===== src/rtl/md_issue.sv =====
// EX-stage issue/interlock controller for the HI/LO multiply/divide unit.
// Registers unit inputs on issue, models op latency and stalls HI/LO users.
module md_issue #(
    parameter int unsigned MUL_CYCLES = 5,
    parameter int unsigned DIV_CYCLES = 10
) (
    input  logic        clk,
    input  logic        reset,
    input  logic        ex_valid,
    input  logic [3:0]  md_op,
    input  logic        mt_hi,
    input  logic        mt_lo,
    input  logic        mf_hi,
    input  logic        mf_lo,
    input  logic [31:0] rs_val,
    input  logic [31:0] rt_val,
    input  logic        flush,
    input  logic        md_busy,
    output logic        md_start,
    output logic [3:0]  md_op_q,
    output logic [31:0] md_a,
    output logic [31:0] md_b,
    output logic        md_whi,
    output logic        md_wlo,
    output logic        busy,
    output logic        stall
);

    typedef enum logic {IDLE, BUSY} state_t;

    localparam logic [5:0] MUL_LOAD = 6'(MUL_CYCLES - 1);
    localparam logic [5:0] DIV_LOAD = 6'(DIV_CYCLES - 1);

    state_t     state, state_next;
    logic [5:0] cnt, cnt_next;

    logic is_md, is_mul, hilo_req, can_act, issue, mt_write;

    assign is_md    = (md_op >= 4'd1) && (md_op <= 4'd4);
    assign is_mul   = (md_op == 4'd1) || (md_op == 4'd2);
    assign hilo_req = ex_valid & (is_md | mt_hi | mt_lo | mf_hi | mf_lo);
    assign can_act  = (state == IDLE) & ~md_busy & ex_valid & ~flush;
    // A real mult/div in the same slot wins over mthi/mtlo.
    assign issue    = can_act & is_md;
    assign mt_write = can_act & ~is_md & (mt_hi | mt_lo);

    // NOTE: sequential state uses non-blocking assignments so every register
    // samples the pre-edge values, regardless of process ordering.
    always_ff @(posedge clk) begin
        if (!reset) begin
            state <= IDLE;
            cnt   <= '0;
        end else begin
            state <= state_next;
            cnt   <= cnt_next;
        end
    end

    // NOTE: defaults first so every path assigns every output; no latches.
    always_comb begin
        state_next = state;
        cnt_next   = cnt;
        case (state)
            IDLE: begin
                if (issue) begin
                    state_next = BUSY;
                    cnt_next   = is_mul ? MUL_LOAD : DIV_LOAD;
                end
            end
            BUSY: begin
                if (cnt != 6'd0)
                    cnt_next = cnt - 6'd1;
                else if (!md_busy)
                    state_next = IDLE;
            end
            default: state_next = IDLE;
        endcase
    end

    always_comb begin
        busy  = (state == BUSY);
        stall = hilo_req & (busy | md_start | md_busy);
    end

    always_ff @(posedge clk) begin
        if (!reset) begin
            md_start <= 1'b0;
            md_whi   <= 1'b0;
            md_wlo   <= 1'b0;
            md_op_q  <= '0;
            md_a     <= '0;
            md_b     <= '0;
        end else begin
            md_start <= issue;
            md_whi   <= mt_write & mt_hi;
            md_wlo   <= mt_write & mt_lo;
            if (issue) begin
                md_op_q <= md_op;
                md_a    <= rs_val;
                md_b    <= rt_val;
            end else if (mt_write) begin
                md_a    <= rs_val;
            end
        end
    end

endmodule


===== config.mk =====
export PLATFORM = ihp-sg13g2
export DESIGN_NAME = md_issue
export DESIGN_NICKNAME = d
export VERILOG_FILES = /design/src/rtl/md_issue.sv
export SDC_FILE = /design/constraint.sdc
export NUM_CORES = 1
export LEC_CHECK = 0
export BUFFER_PORTS_ARGS = -buffer_cell sg13g2_buf_2
export CAP_MARGIN = 20
export CORE_MARGIN = 25
export CORE_UTILIZATION = 25
export CTS_CLUSTER_SIZE = 7
export DETAILED_ROUTE_END_ITERATION = 8
export SLEW_MARGIN = 20
export SYNTH_ARGS = -nofsm -noshare
export SYNTH_HDL_FRONTEND = slang
export SYNTH_SLANG_ARGS = --single-unit

===== constraint.sdc =====
create_clock -name clk -period 3.6 [get_ports clk]
set_input_delay 1.08 -clock clk [delete_from_list [all_inputs] [get_ports clk]]
set_output_delay 1.08 -clock clk [all_outputs]
set_load 0.02 [all_outputs]

===== ihp-sg13g2_excerpts/config.mk =====
# Some lines of ihp-sg13g2/config.mk
# The design's config.mk overrides what is set with ?=.
export DONT_USE_CELLS += \
sg13g2_lgcp_1 \
sg13g2_sighold \
sg13g2_slgcp_1 \
sg13g2_dfrbp_2
export IO_PLACER_V ?= Metal2
export IO_PLACER_H ?= Metal3
export CORE_MARGIN ?= 17.5
export PLACE_DENSITY ?= 0.65
export MIN_ROUTING_LAYER    ?= Metal2
export MAX_ROUTING_LAYER    ?= Metal5

===== ihp-sg13g2_excerpts/tech.lef =====
# Some lines of ihp-sg13g2/lef/sg13g2_tech.lef
LAYER Metal1
  TYPE ROUTING ;
  DIRECTION HORIZONTAL ;
  PITCH 0.42 ;
  WIDTH 0.16 ;
END Metal1
LAYER Metal2
  TYPE ROUTING ;
  DIRECTION VERTICAL ;
  PITCH 0.48 ;
  WIDTH 0.20 ;
END Metal2
LAYER Metal3
  TYPE ROUTING ;
  DIRECTION HORIZONTAL ;
  PITCH 0.42 ;
  WIDTH 0.20 ;
END Metal3
LAYER Metal4
  TYPE ROUTING ;
  DIRECTION VERTICAL ;
  PITCH 0.48 ;
  WIDTH 0.20 ;
END Metal4
LAYER Metal5
  TYPE ROUTING ;
  DIRECTION HORIZONTAL ;
  PITCH 0.42 ;
  WIDTH 0.20 ;
END Metal5
# Some lines of ihp-sg13g2/lef/sg13g2_stdcell.lef
SITE CoreSite
  CLASS CORE ;
  SIZE 0.48 BY 3.78 ;
END CoreSite

===== ihp-sg13g2_excerpts/setRC.tcl =====
# Some lines of ihp-sg13g2/setRC.tcl
# Resistance in kohm and capacitance in pF, per um of wire. Final timing uses extracted values instead.
set_layer_rc -layer Metal2 -resistance 2.53519E-03 -capacitance 1.69121E-04
set_layer_rc -layer Metal3 -resistance 1.54329E-03 -capacitance 1.82832E-04
set_layer_rc -layer Metal4 -resistance 6.31424E-04 -capacitance 1.66454E-04
set_layer_rc -layer Metal5 -resistance 6.84051E-04 -capacitance 8.57431E-05
set_wire_rc -signal -resistance 2.07259E-03 -capacitance 1.73072E-04
set_wire_rc -clock -resistance 2.48603E-03 -capacitance 1.44812E-04

===== ihp-sg13g2_excerpts/cells.lib =====
/* Excerpt of the cell library that the flow read, with its values unchanged. It holds, for a
   selection of cell families, the type with the most instances after synthesis. It also covers part
   of the worst setup path after layout. Some of that path's arcs have their delay table, in full.
   Everything else is left out. */
/* ihp-sg13g2/lib/sg13g2_stdcell_typ_1p20V_25C.lib */
library (sg13g2_stdcell_typ_1p20V_25C) {
  delay_model : table_lookup;
  capacitive_load_unit (1,pf);
  leakage_power_unit : "1pW";
  time_unit : "1ns";
  voltage_unit : "1V";
  input_threshold_pct_fall : 50;
  input_threshold_pct_rise : 50;
  nom_temperature : 25;
  nom_voltage : 1.2;
  output_threshold_pct_fall : 50;
  output_threshold_pct_rise : 50;
  slew_lower_threshold_pct_fall : 20;
  slew_lower_threshold_pct_rise : 20;
  slew_upper_threshold_pct_fall : 80;
  slew_upper_threshold_pct_rise : 80;
  operating_conditions (sg13g2_stdcell_typ_1p20V_25C) {
    process : 1;
    temperature : 25;
    voltage : 1.2;
  }
  lu_table_template (TIMING_DELAY_7x7ds1) {
    variable_1 : input_net_transition;
    variable_2 : total_output_net_capacitance;
  }
  cell (sg13g2_a21oi_1) {
    area : 9.072;
    cell_leakage_power : 114.477;
    pin (Y) {
      direction : "output";
      function : "!((A1*A2)+B1)";
    }
    pin (A1) {
      direction : "input";
      capacitance : 0.00301392;
      rise_capacitance : 0.00298592;
      fall_capacitance : 0.00304192;
    }
    pin (A2) {
      direction : "input";
      capacitance : 0.00304949;
      rise_capacitance : 0.00309582;
      fall_capacitance : 0.00300316;
    }
    pin (B1) {
      direction : "input";
      capacitance : 0.00287829;
      rise_capacitance : 0.0029488;
      fall_capacitance : 0.00280779;
    }
  }
  cell (sg13g2_and2_1) {
    area : 9.072;
    cell_leakage_power : 137.61;
    pin (X) {
      direction : "output";
      function : "(A*B)";
      timing () {
        related_pin : "A";
        timing_sense : positive_unate;
        timing_type : combinational;
        cell_fall (TIMING_DELAY_7x7ds1) {
          index_1 ("0.0186, 0.0966, 0.174, 0.3294, 0.6408, 1.263, 2.5074");
          index_2 ("0.001, 0.0234, 0.039, 0.0648, 0.108, 0.18, 0.3");
          values ( \
            "0.0563805, 0.112298, 0.147222, 0.204624, 0.300712, 0.460432, 0.726591", \
            "0.0899375, 0.147249, 0.182314, 0.239771, 0.335786, 0.49548, 0.761665", \
            "0.110853, 0.169767, 0.205039, 0.262522, 0.358589, 0.518246, 0.784509", \
            "0.140165, 0.202738, 0.237988, 0.295713, 0.391837, 0.551474, 0.817923", \
            "0.17905, 0.249424, 0.284744, 0.342241, 0.438109, 0.597907, 0.863936", \
            "0.227488, 0.309959, 0.347951, 0.405457, 0.50094, 0.660734, 0.925887", \
            "0.285461, 0.388652, 0.430163, 0.490395, 0.588358, 0.747735, 1.01289" \
          );
        }
      }
    }
    pin (A) {
      direction : "input";
      capacitance : 0.00254256;
      rise_capacitance : 0.00254437;
      fall_capacitance : 0.00254074;
    }
    pin (B) {
      direction : "input";
      capacitance : 0.00253612;
      rise_capacitance : 0.0025895;
      fall_capacitance : 0.00248274;
    }
  }
  cell (sg13g2_buf_2) {
    area : 9.072;
    pin (X) {
      direction : "output";
      function : "A";
      timing () {
        related_pin : "A";
        timing_sense : positive_unate;
        timing_type : combinational;
        cell_fall (TIMING_DELAY_7x7ds1) {
          index_1 ("0.0186, 0.0966, 0.174, 0.3294, 0.6408, 1.263, 2.5074");
          index_2 ("0.001, 0.0468, 0.078, 0.1296, 0.216, 0.36, 0.6");
          values ( \
            "0.0610477, 0.122568, 0.157706, 0.215185, 0.311077, 0.470558, 0.736255", \
            "0.0973287, 0.160149, 0.195372, 0.252816, 0.348678, 0.508213, 0.773823", \
            "0.121182, 0.185907, 0.221283, 0.278717, 0.374545, 0.533945, 0.799671", \
            "0.154834, 0.224317, 0.259635, 0.317004, 0.4127, 0.572011, 0.837483", \
            "0.200369, 0.278554, 0.314848, 0.371552, 0.466412, 0.625818, 0.890958", \
            "0.25536, 0.348347, 0.386094, 0.442896, 0.537948, 0.696205, 0.961124", \
            "0.323575, 0.436744, 0.478766, 0.539276, 0.635419, 0.794093, 1.05872" \
          );
        }
      }
    }
    pin (A) {
      direction : "input";
      capacitance : 0.00261926;
      rise_capacitance : 0.002663;
      fall_capacitance : 0.00257552;
    }
  }
  cell (sg13g2_dfrbpq_1) {
    area : 48.9888;
    cell_leakage_power : 510.516;
    pin (Q) {
      direction : "output";
      function : "IQ";
    }
    pin (CLK) {
      direction : "input";
      capacitance : 0.00276968;
      rise_capacitance : 0.00296935;
      fall_capacitance : 0.00253673;
    }
    pin (D) {
      direction : "input";
      capacitance : 0.00141962;
      rise_capacitance : 0.00140953;
      fall_capacitance : 0.00142972;
    }
    pin (RESET_B) {
      direction : "input";
      capacitance : 0.00508666;
      rise_capacitance : 0.00509659;
      fall_capacitance : 0.00507838;
    }
    ff (IQ,IQN) {
      clear : "RESET_B'";
      clocked_on : "CLK";
      next_state : "D";
    }
  }
  cell (sg13g2_mux2_1) {
    area : 18.144;
    cell_leakage_power : 246.339;
    pin (X) {
      direction : "output";
      function : "(!S*A0)+(S*A1)";
    }
    pin (A0) {
      direction : "input";
      capacitance : 0.00278055;
      rise_capacitance : 0.00282301;
      fall_capacitance : 0.00273808;
    }
    pin (A1) {
      direction : "input";
      capacitance : 0.00288461;
      rise_capacitance : 0.0029269;
      fall_capacitance : 0.00284232;
    }
    pin (S) {
      direction : "input";
      capacitance : 0.00505031;
      rise_capacitance : 0.00509659;
      fall_capacitance : 0.00500403;
    }
  }
  cell (sg13g2_nand2_1) {
    area : 7.2576;
    cell_leakage_power : 81.2456;
    pin (Y) {
      direction : "output";
      function : "!(A*B)";
    }
    pin (A) {
      direction : "input";
      capacitance : 0.00288593;
      rise_capacitance : 0.00292764;
      fall_capacitance : 0.00284422;
    }
    pin (B) {
      direction : "input";
      capacitance : 0.00297812;
      rise_capacitance : 0.00309603;
      fall_capacitance : 0.0028602;
    }
  }
  cell (sg13g2_o21ai_1) {
    area : 9.072;
    pin (Y) {
      direction : "output";
      function : "!((A1+A2)*B1)";
      timing () {
        related_pin : "A1";
        timing_sense : negative_unate;
        timing_type : combinational;
        cell_rise (TIMING_DELAY_7x7ds1) {
          index_1 ("0.0186, 0.0966, 0.174, 0.3294, 0.6408, 1.263, 2.5074");
          index_2 ("0.001, 0.0234, 0.039, 0.0648, 0.108, 0.18, 0.3");
          values ( \
            "0.0668415, 0.223627, 0.330984, 0.508018, 0.804765, 1.29807, 2.12143", \
            "0.0953483, 0.256032, 0.363672, 0.540956, 0.837477, 1.33134, 2.15476", \
            "0.113884, 0.283765, 0.391799, 0.569293, 0.86581, 1.36012, 2.18272", \
            "0.14018, 0.334521, 0.447091, 0.626565, 0.923634, 1.41808, 2.24234", \
            "0.177062, 0.419033, 0.545726, 0.737104, 1.04045, 1.5361, 2.35958", \
            "0.230108, 0.545586, 0.69841, 0.92049, 1.25197, 1.76604, 2.59242", \
            "0.311662, 0.729801, 0.929623, 1.20332, 1.59581, 2.17108, 3.04503" \
          );
        }
      }
    }
    pin (A1) {
      direction : "input";
      capacitance : 0.00337155;
      rise_capacitance : 0.00346418;
      fall_capacitance : 0.00327892;
    }
    pin (A2) {
      direction : "input";
      capacitance : 0.0033406;
      rise_capacitance : 0.00352754;
      fall_capacitance : 0.00315366;
    }
    pin (B1) {
      direction : "input";
      capacitance : 0.00320963;
      rise_capacitance : 0.00329962;
      fall_capacitance : 0.00311964;
    }
  }
}

# Word-level counts from Yosys, hierarchy flattened
# Index checks and enable logic that the tools add are counted.
dict set report totals {
  regBits 78
  input_bits 77
  out_inout_bits 73
  elab_cells 51
}
dict set report op_classes {
  add_sub_neg 1
  magnitude_cmp 2
  eq_ne 4
  muxes 10
  n_bitwise 21
  n_reduce_logical 5
}
# op count
set ops {}
lappend ops {{two-way mux 32 bit} 2}
lappend ops {{two-way mux 6 bit} 2}
lappend ops {{one-hot mux 6 bit (2 select lines)} 1}
lappend ops {{AND 1 bit} 10}
lappend ops {{OR 1 bit} 7}
lappend ops {{nonzero test 6 bit} 1}
lappend ops {{subtractor 6 x 1 -> 6 bit (second input constant)} 1}
lappend ops {{== test 4 x 1 -> 1 bit (second input constant)} 1}
lappend ops {{== test 4 x 2 -> 1 bit (second input constant)} 1}
lappend ops {{greater-or-equal comparator 4 x 1 -> 1 bit (second input constant)} 1}
lappend ops {{less-or-equal comparator 4 x 3 -> 1 bit (second input constant)} 1}
lappend ops {{two-way mux 4 bit} 1}
lappend ops {{NOT 1 bit} 4}
lappend ops {{two-way mux 1 bit} 3}
lappend ops {{inequality test 2 x 1 -> 1 bit (second input constant)} 1}
lappend ops {{inequality test 2 bit (second input constant)} 1}
lappend ops {{one-hot mux 1 bit (2 select lines)} 1}
lappend ops {{AND reduction 2 bit} 1}
lappend ops {{nonzero test 2 bit} 1}
lappend ops {{logical AND 1 bit} 1}
lappend ops {{logical OR 1 bit} 1}

# Depth between registers and ports, before layout
dict set report logic_depth {
  depth_word 8
  ltp_mapped 8
  depth_no_buf 5
}

# Least setup slack after synthesis
# No wires, ideal clock.
dict set report synth_timing {
  path_kind {input -> output}
  from {input port md_op[0]}
  to {output port stall}
  arrival_time_ps 1528
  setup_slack_ps 992
  cell_stages 4
  n_path_buf 0
  path_cell_list {o21ai_1 > nand3_1 > and2_1 > a21oi_1}
}
dict set report synth_between {
  elab_chain_len 8
  word_cells_on_any_way 9
  classes_between {2 x order compare; 6 x bitwise; 1 x reduce/logical}
}
# item line
set synth_lines {}
lappend synth_lines {{start, declared} 10} ;# input logic [3:0] md_op,
lappend synth_lines {{greater-or-equal comparator 4 x 1 -> 1 bit / less-or-equal comparator 4 x 3 -> 1 bit (equally long branches)} 39} ;# assign is_md = (md_op >= 4'd1) && (md_op <= 4'd4);
lappend synth_lines {{logical AND 1 bit *} 39}
lappend synth_lines {{OR 1 bit * (4 in series)} 41} ;# assign hilo_req = ex_valid & (is_md | mt_hi | mt_lo | mf_hi | mf_lo);
lappend synth_lines {{AND 1 bit *} 41}
lappend synth_lines {{AND 1 bit *} 82} ;# stall = hilo_req & (busy | md_start | md_busy);
lappend synth_lines {{end, declared} 26} ;# output logic stall
# Mark *: on every way between the ends. The rest lies on a longest branch, timed or not.

# Worst setup path in the final report
# Same ends and word-level chain as after synthesis.

# Use of the excerpt's cells after synthesis
# cell count total_area_um2
set synth_cell_usage {}
lappend synth_cell_usage {dfrbpq_1 78 3821.1}
lappend synth_cell_usage {a21oi_1 45 408.2}
lappend synth_cell_usage {nand2_1 38 275.8}
lappend synth_cell_usage {and2_1 35 317.5}
lappend synth_cell_usage {mux2_1 32 580.6}
lappend synth_cell_usage {o21ai_1 6 54.4}
lappend synth_cell_usage {buf_2 4 36.3}
lappend synth_cell_usage {{other types (19)} 90 821.9}
lappend synth_cell_usage {total 328 6315.9}

# Worst setup path after layout, arc by arc
# With extracted wires. A load is pins plus wire; the timer also models wire resistance, so a delay can differ from the table's value at that load.
dict set report layout_launch {
  path_kind {input -> output}
  input_arrival_ns 1.0800
}
# cell arc edge_in_out input_wire_delay_ns in_slew_ns load_pF cell_delay_ns out_arrival_ns
set layout_arcs {}
lappend layout_arcs {buf_2 A->X fall->fall 0.0002 0.0004 0.0169 0.0738 1.1540}
lappend layout_arcs {o21ai_1 A1->Y fall->rise 0.0001 0.0373 0.0073 0.1179 1.2720}
lappend layout_arcs {nand3_1 C->Y rise->fall 0.0000 0.1058 0.0142 0.1682 1.4403}
lappend layout_arcs {and2_1 A->X fall->fall 0.0004 0.1388 0.0035 0.1080 1.5486}
lappend layout_arcs {a21oi_1 A1->Y fall->rise 0.0000 0.0258 0.0040 0.0670 1.6157}
lappend layout_arcs {buf_2 A->X rise->rise 0.0000 0.0633 0.0237 0.1123 1.7280}
dict set report layout_capture {
  arrival_time_ns 1.7284
  t_required_ns 2.5200
  setup_slack_ns 0.7916
}

==> flow_metrics.env <==
export IMPL_syn2layout_area_growth_pct=43.3
export IMPL_fin_area_sq_um=9050
export IMPL_fmax_mhz=356
export IMPL_synth_ff_type="dfrbpq_1"
export IMPL_ys_warn_count=1
export IMPL_dpl_hpwl_um=13000
export IMPL_netlist_area_sq_um=6320
export IMPL_ys_ff_latch=78
export IMPL_relSlewSlack=0.832
export IMPL_worstHoldPathCells=1
export IMPL_final_cell_mix="buf_2 (151), dfrbpq_1 (78), tiehi (78), a21oi_1 (45), nand2_1 (38)"
export IMPL_numPortBuffers=149
export IMPL_drv_fanout=1
export IMPL_path_class="input pin to primary output"
export IMPL_holdBufCountCts=0
export IMPL_ir_drop_uv=3110
export IMPL_reg2reg_depth=7
export IMPL_p_int_mw=1.92
export IMPL_route_metal3_wl_um=6030
export IMPL_finalPower_mw=2.27
export IMPL_slew_viol_final=0
export IMPL_cts_root_buffer="buf_8"
export IMPL_wl_metal2_um=9600
export IMPL_ant_nets=0
export IMPL_track_usage=0.0493
export IMPL_critPathMaxFanout=4
export IMPL_nWellTaps=0
export IMPL_clkLatencyLatePin_ns=0.31
export IMPL_fin_hold_ws_ns=0.281
export IMPL_drt_iter0_markers=167
export IMPL_cts_buffers=17
export IMPL_critPathRequiredTime_ns=2.52
export IMPL_finalSetupTns_ns=0
export IMPL_worst_pin_slew_ns=0.421
export IMPL_wl_per_cell_um=26.9
export IMPL_rsz0062_at_grt="no"
export IMPL_die_height_um=209
export IMPL_combPwrFrac=0.050
export IMPL_fp_dieW_um=209
export IMPL_grt_max_degree=17
export IMPL_maxCapViolations=0
export IMPL_fin_skew_ns=0.0134
export IMPL_grt_pass1_vias=3089
export IMPL_synth_cell_types=26
export IMPL_min_period_ns=2.81
export IMPL_start_util=0.257
export IMPL_clockPowerShare=0.421
export IMPL_p_sw_mw=0.354
export IMPL_core_sq_um=24500
export IMPL_grt_pass1_wl_um=23500
export IMPL_violations="max-fanout violations"
export IMPL_synth_avg_cell_area_sq_um=19.3
export IMPL_wirelength_um=15700
export IMPL_firstDrtPassIters=4
export IMPL_antenna_diode_count=0
export IMPL_vias=2901
export IMPL_cts_setup_buffers=0
export IMPL_clockBufferDepth=2
export IMPL_switching_share=0.156
export IMPL_cp_arrival_ns=1.73
export IMPL_final_common_cell="buf_2"
export IMPL_antenna_found_initial=0
export IMPL_min_path_type="flop to flop"
export IMPL_syn_inst=328
export IMPL_finalHoldViolCount=0
export IMPL_p_seq_frac=0.529
export IMPL_dpl_cell_area_sq_um=8290
export IMPL_post_route_period_util=0.780
export IMPL_num_fill_cells=1608
export IMPL_globalplace_congestion=0.545
export IMPL_top_level_ports=150
export IMPL_cp_start_kind="input pin"
export IMPL_cts_htree_levels=4
export IMPL_clk_pin_slew_ns=0.03
export IMPL_grt_overflow_total=0
export IMPL_synth_seq_area_share=0.605
export IMPL_drc_errors=0
export IMPL_p_leak_nw=1010
export IMPL_outcome="complete, but fails checks"
export IMPL_cts_tree="done"
export IMPL_cts_resized_gates=0
export IMPL_nets=662
export IMPL_dieArea_sq_um=43700
export IMPL_viasPerCell=4.96
export IMPL_setup_viol=0
export IMPL_drive_gt1_frac=0.292
export IMPL_wl_metal4_um=98
export IMPL_cts_sinks=78
export IMPL_rows=41
export IMPL_end_kind="primary output"
export IMPL_power_density_nw_per_um2=251
==> logic make-up (layout without fill, tap and decap cells) <==
group | after synthesis | after routing | share of synthesized area
AOI/OAI and AO/OA | 52 | 52 | 0.0750
xor gates and xnor gates | 1 | 1 | 0.00230
buffers and inverters | 26 | 206 | 0.0333
DFF | 78 | 78 | 0.605
muxes | 32 | 32 | 0.0919
other | 1 | 78 | 0.00115
and+or+nand+nor | 138 | 138 | 0.191
==> worst paths after layout <==
check,slack [ns],start,to
worst max-delay path,0.79,md_op[0],stall
worst min-delay path,0.28,md_op_q[3]$_SDFFE_PN0P_,md_op_q[3]$_SDFFE_PN0P_
worst max register to register,2.00,busy$_SDFF_PN0_,md_b[8]$_SDFFE_PN0P_
worst min register to register,0.28,md_op_q[3]$_SDFFE_PN0P_,md_op_q[3]$_SDFFE_PN0P_
==> cell usage after synthesis, drive strengths merged, types with 3 or more instances <==
cell type | number | area, sq um
and2 | 35 | 318
nor2 | 6 | 43.5
buf | 21 | 183
dfrbpq | 78 | 3820
nand2 | 39 | 287
o21ai | 6 | 54.4
inv | 5 | 27.2
nand3 | 5 | 45.4
mux2 | 32 | 581
nor3 | 7 | 70.8
a21oi | 45 | 408
or2 | 3 | 27.2
nand2b | 35 | 318
==> per-stage QoR <==
step	std cells	setup WS, ns	util
floorplan	405	0.992	-
global placement	566	0.752	0.338
detailed placement	566	0.762	0.338
CTS	585	0.760	0.369
global route	585	0.690	0.369
finish	585	0.792	0.369
==> power by group through the flow <==
stage | clock network [mW] | registers, mW | logic [mW]
floorplan | 0 | 1.22 | 0.0492
global placement | 0 | 1.21 | 0.112
detailed placement | 0 | 1.21 | 0.114
CTS | 0.980 | 1.20 | 0.115
global route | 1.02 | 1.20 | 0.127
finish | 0.956 | 1.20 | 0.114
==> state kept, by name, indices dropped and copies added (netlist names) <==
signal and cells:
busy 1, cnt 6, md_a 32, md_b 32
md_op_q 4, md_start 1, md_whi 1, md_wlo 1
==> area by class of cell <==
| class | count | area, sq um | share of cell area |
|---|---|---|---|
| Multi-Input combinational cell | 223 | 2280 | 0.252 |
| Tie cell | 78 | 566 | 0.0625 |
| Clock buffer | 17 | 749 | 0.0828 |
| Clock inverter | 2 | 10.9 | 0.00120 |
| Sequential cell | 78 | 3820 | 0.422 |
| Timing Repair Buffer | 182 | 1600 | 0.177 |
| Inverter | 5 | 27.2 | 0.00301 |
==> worst max-delay path, stage by stage <==
cell and delay (ns):
buf_2 0.07, o21ai_1 0.12, nand3_1 0.17, and2_1 0.11, a21oi_1 0.07, buf_2 0.11
==> per-layer routing <==
layer	vias to the layer above	part of all wire	GRT usage
Metal1	1584	-	-
Metal5	-	0	0
Metal4	0	0.0062	0
Metal3	23	0.38	0.0693
Metal2	1294	0.61	0.135
Note: power is estimated with default switching activity, not from simulation.
